--- src/rtl/cla_adder_pipe.sv ---
// Pipelined carry-lookahead adder/subtractor.
// One slice of GPS lookahead groups is resolved per stage.
module cla_adder_pipe #(
  parameter int WIDTH = 16,
  parameter int GROUP = 4,
  parameter int GPS   = 1
) (
  input  logic             clk,
  input  logic             rst,
  input  logic             in_valid,
  output logic             in_ready,
  input  logic [WIDTH-1:0] a,
  input  logic [WIDTH-1:0] b,
  input  logic             cin,
  input  logic             sub,
  output logic             out_valid,
  input  logic             out_ready,
  output logic [WIDTH-1:0] sum,
  output logic             cout,
  output logic             ovf
);

  localparam int SW  = GROUP * GPS;
  localparam int SWS = (SW < 1) ? 1 : SW;
  localparam int S   = (WIDTH / SWS < 1) ? 1 : WIDTH / SWS;
  localparam logic [WIDTH-1:0] SMASK = WIDTH'({SWS{1'b1}});

  if (GROUP < 1 || GPS < 1 || WIDTH < 1 ||
      (WIDTH % SWS) != 0) begin : g_bad_cfg
    $fatal(1, "cla_adder_pipe: illegal WIDTH/GROUP/GPS");
  end

  // Returns {carry into slice MSB, slice carry-out, slice sum}.
  // Each group is flat lookahead; groups ripple.
  function automatic logic [SWS+1:0] slice_add(
    input logic [SWS-1:0] x,
    input logic [SWS-1:0] y,
    input logic           ci
  );
    logic [SWS-1:0] g;
    logic [SWS-1:0] p;
    logic [SWS:0]   c;
    logic           t;
    logic           term;
    g = x & y;
    p = x ^ y;
    c = '0;
    c[0] = ci;
    for (int grp = 0; grp < GPS; grp++) begin
      for (int i = 0; i < GROUP; i++) begin
        t = c[grp*GROUP];
        for (int j = 0; j <= i; j++)
          t = t & p[grp*GROUP+j];
        for (int j = 0; j <= i; j++) begin
          term = g[grp*GROUP+j];
          for (int m = j + 1; m <= i; m++)
            term = term & p[grp*GROUP+m];
          t = t | term;
        end
        c[grp*GROUP+i+1] = t;
      end
    end
    return {c[SWS-1], c[SWS], p ^ c[SWS-1:0]};
  endfunction

  logic [WIDTH-1:0] w_q [S];
  logic [WIDTH-1:0] b_q [S];
  logic             c_q [S];
  logic             v_q [S];
  logic             ovf_q;

  logic [WIDTH-1:0] w_d [S];
  logic [WIDTH-1:0] b_d [S];
  logic             c_d [S];
  logic             v_d [S];
  logic             o_d [S];

  logic stall;

  assign stall     = v_q[S-1] & ~out_ready;
  assign in_ready  = ~stall;
  assign out_valid = v_q[S-1];
  assign sum       = w_q[S-1];
  assign cout      = c_q[S-1];
  assign ovf       = ovf_q;

  // w carries {unprocessed A bits, finished sum bits}.
  for (genvar k = 0; k < S; k++) begin : g_st
    logic [WIDTH-1:0] opw;
    logic             ci_s;
    logic [SWS+1:0]   r;
    if (k == 0) begin : g_in
      assign opw    = a;
      assign b_d[k] = sub ? ~b : b;
      assign ci_s   = cin ^ sub;
      assign v_d[k] = in_valid;
    end else begin : g_pipe
      assign opw    = w_q[k-1];
      assign b_d[k] = b_q[k-1];
      assign ci_s   = c_q[k-1];
      assign v_d[k] = v_q[k-1];
    end
    assign r = slice_add(opw[k*SWS +: SWS],
                         b_d[k][k*SWS +: SWS],
                         ci_s);
    assign w_d[k] = (opw & ~(SMASK << (k*SWS)))
                  | (WIDTH'(r[SWS-1:0]) << (k*SWS));
    assign c_d[k] = r[SWS];
    assign o_d[k] = r[SWS+1] ^ r[SWS];
  end

  always_ff @(posedge clk) begin
    if (rst) begin
      for (int k = 0; k < S; k++) begin
        v_q[k] <= 1'b0;
        w_q[k] <= '0;
        b_q[k] <= '0;
        c_q[k] <= 1'b0;
      end
      ovf_q <= 1'b0;
    end else if (!stall) begin
      for (int k = 0; k < S; k++) begin
        v_q[k] <= v_d[k];
        if (v_d[k]) begin
          w_q[k] <= w_d[k];
          b_q[k] <= b_d[k];
          c_q[k] <= c_d[k];
        end
      end
      if (v_d[S-1])
        ovf_q <= o_d[S-1];
    end
  end

endmodule
--- config.mk ---
export PLATFORM = ihp-sg13g2
export DESIGN_NAME = cla_adder_pipe
export DESIGN_NICKNAME = d
export VERILOG_FILES = /design/src/rtl/cla_adder_pipe.sv
export SDC_FILE = /design/constraint.sdc
export NUM_CORES = 1
export LEC_CHECK = 0
export BUFFER_PORTS_ARGS = -buffer_cell sg13g2_buf_4
export CORE_ASPECT_RATIO = 1.75
export CORE_MARGIN = 20
export CORE_UTILIZATION = 63
export CTS_CLUSTER_SIZE = 6
export DETAILED_ROUTE_END_ITERATION = 10
export PLACE_DENSITY = 0.92
export SKIP_LAST_GASP = 1
export SLEW_MARGIN = 20
export SYNTH_ARGS = -nofsm -noshare
export SYNTH_HDL_FRONTEND = slang
export SYNTH_SLANG_ARGS = --single-unit
--- constraint.sdc ---
create_clock -name clk -period 2.4 [get_ports clk]
set_clock_uncertainty 0.1 [all_clocks]
set_input_delay 0 -clock clk [delete_from_list [all_inputs] [get_ports clk]]
set_output_delay 0 -clock clk [all_outputs]
set_load 0.02 [all_outputs]
# Word-level counts from Yosys, hierarchy flattened
# Memory sizes are Yosys's and may differ from the RTL's.
# Cells that the tools add are included.
# totals
in_bits	38
rom_bits	0
ram_bits	136
memories	4
output_inout_bits	20
latchBits	0
register_bits	1
# memory_table
name	depth	width	read_ports	rd_ports_with_merged_regs	write_ports	line	source
b_q	4	16	3	0	4	67	logic [WIDTH-1:0] b_q [S];
w_q	4	16	4	0	4	66	logic [WIDTH-1:0] w_q [S];
c_q	4	1	4	0	4	68	logic c_q [S];
v_q	4	1	4	0	4	69	logic v_q [S];
# op_classes
addsub	0
n_bitwise	118
shifts	0
div_mod_pow	0
multipliers	0
n_reduce_logical	1
eq_ne	0
order_cmp	0
muxes	38
# ops
operator	count
$mux W16	9
$or A1 B1 Y1	56
$and A1 B1 Y1	41
$xor A4 B4 Y4	8
$mux W1	29
$and A4 B4 Y4	4
$not A16 Y16	1
$or A12 B16 Y16	1
$or A16 B12 Y16	1
$or A16 B4 Y16	1
$or A16 B8 Y16	1
$not A1 Y1	2
$reduce_and A2 Y1	1
$xor A1 B1 Y1	2

# Longest topological paths before layout
# Gate-level depths: netlist of run 1.
# depth
ltp_word	12
ltp_mapped	7
depth_no_buf	6

# Least setup slack after synthesis of run 1
# No wires, ideal clock.
# synth_path
path_kind	register -> register
start	memory v_q[3][0] (netlist: v_q[0][3])
end	memory w_q[3][15] (netlist: w_q[0][63])
path_slack_ns	1.293
path_stages_with_launch	8
t_required_ns	2.173
path_buffers	2
period_less_slack_ns	1.107
arrival_ns	0.880
cell_sequence	dfrbpq_1 > nor2b_2 > inv_2 > a21oi_1 > buf_4 > buf_8 > nand2_1 > o21ai_1
# synth_lines
element	line
start, declared	69
end, declared	66

==> results of run 1 <==
per-layer routing:
layer   track usage  up-vias  part of all wire
Metal3        0.110      145              0.35
Metal4      0.00463        0             0.048
Metal2        0.282     1845              0.61
Metal1            -     2187                 -
Metal5            0        -                 0
cells in the mapped netlist:
cell / count / area (um2)
inv_1: 23 / 125
or2_1: 4 / 36.3
buf_1: 11 / 79.8
o21ai_1: 88 / 798
or3_1: 1 / 12.7
nand2_1: 65 / 472
nor2b_1: 1 / 9.07
tiehi: 1 / 7.26
xor2_1: 9 / 131
nor3_2: 2 / 32.7
a21oi_1: 11 / 99.8
nor3_1: 7 / 63.5
nand3b_1: 25 / 318
nor2b_2: 1 / 12.7
a21oi_2: 3 / 43.5
and2_1: 9 / 81.6
buf_4: 9 / 131
buf_2: 5 / 45.4
nand3_1: 10 / 90.7
a22oi_1: 16 / 174
a221oi_1: 3 / 43.5
nand2b_1: 51 / 463
inv_2: 1 / 7.26
nor2_2: 1 / 10.9
nor2_1: 14 / 102
a21o_1: 5 / 63.5
nand4_1: 2 / 21.8
nand2_2: 2 / 21.8
xnor2_1: 34 / 494
buf_8: 13 / 307
dfrbpq_1: 97 / 4750
report_power, final:
group	total, mW	switching [mW]	internal [mW]
combinational	0.297	0.138	0.159
clock	1.50	0.483	1.02
sequential	2.30	0.0304	2.27
critical path, cell delays in order (launching register included):
cell,delay [ns]
dfrbpq_1,0.18
nor2b_2,0.11
nor2_2,0.16
and2_1,0.24
buf_1,0.19
nand3_1,0.09
dlygate4sd3_1,0.39
nand4_1,0.05
dlygate4sd3_1,0.37
logic make-up (layout without fill, tap and decap cells):
kind of cell              after synthesis  after routing  share of synthesized area
AOI/OAI and AO/OA                     126            126                      0.135
xor gates and xnor gates               43             43                     0.0690
buffers and inverters                  62            197                     0.0768
DFF                                    97             97                      0.525
other                                   1             97                   0.000802
and+or+nand+nor                       195            195                      0.193
path summary, 6_finish.rpt:
kind,start,cells past startpoint,slack [ns],endpoint
max reg2reg,v_q[0][3]$_DFFE_PP_,8,0.39,c_q[0][0]$_SDFFCE_PN0P_
max,v_q[0][3]$_DFFE_PP_,8,0.39,c_q[0][0]$_SDFFCE_PN0P_
min,sub,4,0.04,w_q[0][2]$_SDFFCE_PN0P_
min reg2reg,w_q[0][20]$_SDFFCE_PN0P_,2,0.18,w_q[0][36]$_SDFFCE_PN0P_
registers in the layout, summed over array words and instances, names as in the netlist:
| name | flops |
|---|---|
| v_q | 4 |
| ovf | 1 |
| w_q | 64 |
| b_q | 24 |
| c_q | 4 |
layout make-up:
class / count / area (um2) / share of cell area
Clock inverter: 15 / 81.6 / 0.00688
Clock buffer: 17 / 749 / 0.0631
Sequential cell: 97 / 4750 / 0.400
Timing Repair Buffer: 141 / 1850 / 0.156
Multi-Input combinational cell: 364 / 3590 / 0.303
Tie cell: 97 / 704 / 0.0593
Inverter: 24 / 132 / 0.0112
==> flow_summary_export.csv, run 1 <==
group,metric,value,unit
sta,setup_ws,0.388,ns
cells_and_area,layoutNonFillerInstCount,755,
power_and_ir_drop,peakVddDrop,4740,uV
cells_and_area,nFillCells,444,
clock_tree,post_cts_hold_buffer_count,46,
yosys,synth_area_per_cell,17.3,um2
floorplanning,coreArea,14000,um2
sta,final_max_slew_viol_count,0,
grt,grt_pass1_vias,4039,
drt,vias,4177,
floorplanning,die_w,131,um
setup_path,critical_path_arrival,2.09,ns
sta,fin_crit,2.01,ns
job,max_cap_viol_count,0,
placement,io_buffers,57,
placement,place_inst,677,
cells_and_area,diodes,0,
clock_tree,root_buffer,"buf_8",
yosys,syn_inst,524,
clock_tree,path_clk_slew,0.03,ns
drt,wl,16900,um
sta,fin_crit_sh,0.838,
yosys,ys_seq_area_frac,0.525,
clock_tree,insertion_delay,0.30,ns
drt,firstDrtPassIters,4,
clock_tree,cts_made_buffers,17,
drt,ant_nets,0,
cells_and_area,syn2layout_area_growth,31.2,%
drt,drtIter0Drc,262,
placement,place.gp.congestion,0.535,
cells_and_area,final_core_util,0.849,
grt,antenna_found_initial,0,
min_path,hp-class,"input port to flop",
placement,hpwl,11000,um
grt,overflow,0,
setup_path,path_class,"flop to flop",
cells_and_area,fin_nets,780,
power_and_ir_drop,p_per_area,345,nW/um2
placement,place_area,10300,um2
drt,viasPerCell,5.53,
clock_tree,cts_tree,"done",
floorplanning,io_pins,58,
yosys,post_synth_num_cell_types,31,
sta,relSlewSlack,0.883,
sta,hold_viol,0,
grt,grt_use_total,0.0927,
setup_path,crit_path_end_kind,"flop",
drt,metal2Wirelength,10300,um
grt,grt_max_degree,17,
clock_tree,htreeDepth,4,
setup_path,cp-start-kind,"flop",
placement,dp_slack,0.892,ns
cells_and_area,fin_area,11900,um2
drt,wl_metal3,5830,um
cells_and_area,drive_gt1_frac,0.111,
floorplanning,dieArea,25900,um2
yosys,yosys_warnings,1,
sta,fmax,497,MHz
yosys,ys_ff_latch,97,
setup_path,cp_max_fo,8,
clock_tree,cts_resized,0,
power_and_ir_drop,p_total,4.09,mW
status,violations,"max-fanout violations",
cells_and_area,mostFrequentLayoutCells,"dfrbpq_1 (97), tiehi (97), o21ai_1 (88)",
sta,holdWs,0.0358,ns
floorplanning,die_y,199,um
power_and_ir_drop,power.leakage,241,nW
sta,setup_viol,0,
floorplanning,taps,0,
yosys,synthesis.area,9050,um2
drt,wl_metal4,803,um
sta,tightest_slew,0.295,ns
clock_tree,cts_setup_buffers,0,
sta,fin_setup_tns,0,ns
drt,wl_per_cell,22.4,um
sta,drv_fanout,1,
floorplanning,num_rows,41,
setup_path,cp.required,2.48,ns
drt,drc,0,
grt,grt_first_pass_wirelength,26800,um
sta,rsz0062_at_grt,"no",
clock_tree,clock_path_buffers,2,
floorplanning,start_util,0.647,
status,status,"finished, violations left",
clock_tree,cts.sink_count,97,
No activity file was read; power rests on OpenSTA's default activity.
==> run 2, diff against run 1 <==
Settings changed: CORE_UTILIZATION 63 to 58, PLACE_DENSITY 0.92 to 0.86.
Clock period 2.4 ns to 1.9 ns, I/O delays scaled along.
==> run 2 against run 1 <==
The flow still finishes with violations (max-fanout violations). Critical path depth decreased by 1. Sequential share of layout area decreased by 0.23 points. Flip-flop and latch count unchanged. Hold slack improved by 0.030 ns. Setup slack got worse by 0.27 ns. Non-clock buffer count increased by 5. First-iteration DRC count decreased by 26%. Cell count increased by 0.66%. Power increased by 26%. Design area increased by 0.58%. Via count decreased by 4.1%.
==> flow_summary_export.csv, run 2 (synthesis results as in run 1) <==
group,metric,value,unit
placement,hpwl,10800,um
power_and_ir_drop,peakVddDrop,7840,uV
grt,grt_first_pass_wirelength,24500,um
floorplanning,coreArea,15300,um2
status,violations,"max-fanout violations",
cells_and_area,reg_top3,"w_q: 64 flops, b_q: 24 flops",
grt,grt_max_degree,17,
drt,wl_metal3,5500,um
setup_path,cp.required,1.98,ns
clock_tree,insertion_delay,0.30,ns
clock_tree,htreeDepth,4,
cells_and_area,fin_area,11900,um2
cells_and_area,nFillCells,591,
floorplanning,taps,0,
floorplanning,num_rows,43,
sta,final_max_slew_viol_count,0,
floorplanning,die_w,134,um
grt,grt_pass1_vias,3981,
drt,highest_layer,"Metal4",
power_and_ir_drop,power.leakage,309,nW
sta,relSlewSlack,0.886,
drt,wl_per_cell,19.4,um
clock_tree,clock_path_buffers,2,
sta,hold_viol,0,
sta,setup_viol,0,
drt,metal2Wirelength,8780,um
cells_and_area,syn2layout_area_growth,31.9,%
floorplanning,start_util,0.592,
floorplanning,die_y,205,um
cells_and_area,multi_input_area,3600,um2
cells_and_area,largest_reg_flops,64,
sta,rsz0062_at_grt,"no",
status,status,"finished, violations left",
setup_path,rr_worst_depth,7,
setup_path,cp-start-kind,"flop",
floorplanning,dieArea,27600,um2
grt,overflow,0,
drt,wl_metal4,468,um
min_path,hold_depth,4,
sta,fin_crit_sh,0.936,
cells_and_area,drive_gt1_frac,0.114,
clock_tree,path_clk_slew,0.03,ns
cells_and_area,diodes,0,
setup_path,critical_path_arrival,1.85,ns
floorplanning,io_pins,58,
placement,place_area,10300,um2
job,max_cap_viol_count,0,
placement,place.gp.congestion,0.524,
clock_tree,cts.sink_count,97,
clock_tree,cts_made_buffers,17,
sta,holdWs,0.0655,ns
clock_tree,cts_tree,"done",
setup_path,path_class,"flop to flop",
sta,fin_setup_tns,0,ns
placement,dp_slack,0.497,ns
drt,drtIter0Drc,193,
cells_and_area,fin_nets,785,
power_and_ir_drop,p_per_area,432,nW/um2
clock_tree,root_buffer,"buf_8",
drt,vias,4007,
sta,setup_ws,0.122,ns
drt,viasPerCell,5.27,
sta,drv_fanout,1,
grt,grt_use_total,0.0786,
sta,tightest_slew,0.286,ns
grt,antenna_found_initial,0,
drt,ant_nets,0,
min_path,hp-class,"input port to flop",
power_and_ir_drop,p_total,5.16,mW
sta,fin_crit,1.78,ns
sta,fmax,563,MHz
cells_and_area,mostFrequentLayoutCells,"dfrbpq_1 (97), tiehi (97), o21ai_1 (88)",
cells_and_area,top_register,"w_q",
setup_path,cp_max_fo,8,
placement,io_buffers,57,
setup_path,crit_path_end_kind,"flop",
drt,drc,0,
drt,firstDrtPassIters,4,
cells_and_area,seq_area,4750,um2
drt,wl,14700,um
## run 2: cell types whose count changed in the layout (fill, tap and decap cells not counted)
cell,previous run,this run
and2_2,0,1
and2_1,9,8
buf_2,0,2
dlygate4sd3_1,46,49
## run 2: through the flow
step,std cells,util
6_report,760,0.781
5_1_grt,760,0.781
4_1_cts,760,0.780
3_5_place_dp,679,0.674
3_3_place_gp,679,0.674
2_1_floorplan,620,-
## run 2: critical path: stages (launching register included)
cell           delay, ns
dfrbpq_1            0.18
nor2b_2             0.12
nor2_2              0.16
and2_2              0.20
nand2_1             0.06
dlygate4sd3_1       0.39
o21ai_1             0.05
dlygate4sd3_1       0.39
## run 2: path summary, 6_finish.rpt
kind,from,end,slack [ns]
worst max register to register,v_q[0][3]$_DFFE_PP_,w_q[0][4]$_SDFFCE_PN0P_,0.12
worst max-delay path,v_q[0][3]$_DFFE_PP_,w_q[0][4]$_SDFFCE_PN0P_,0.12
worst min-delay path,sub,b_q[0][11]$_SDFFCE_PN0P_,0.07
worst min register to register,b_q[0][28]$_SDFFCE_PN0P_,b_q[0][44]$_SDFFCE_PN0P_,0.18
## run 2: repair_timing
item / CTS / global route
setup buffers: 0 / 0
endpoints found under the setup margin: 0 / 1
hold endpoints to repair: 43 / 0
hold buffers: 49 / 0
gates resized for setup: 0 / 1
## run 2: layout make-up
class	count	area share
Tie cell	97	0.0590
Inverter	24	0.0111
Clock inverter	15	0.00684
Sequential cell	97	0.398
Clock buffer	17	0.0628
Multi-Input combinational cell	364	0.301
Timing Repair Buffer	146	0.161
## run 2: power breakdown
part           internal [mW]  total, mW  switching [mW]
Sequential              2.87       2.90          0.0369
Combinational          0.207      0.371           0.164
Clock                   1.28       1.88           0.602
Total                   4.36       5.16           0.803
## run 2: routing by layer
metal   vias up  GRT usage
Metal2     1719      0.228
Metal4        0          0
Metal1     2194          -
Metal3       94      0.102
Metal5        -          0
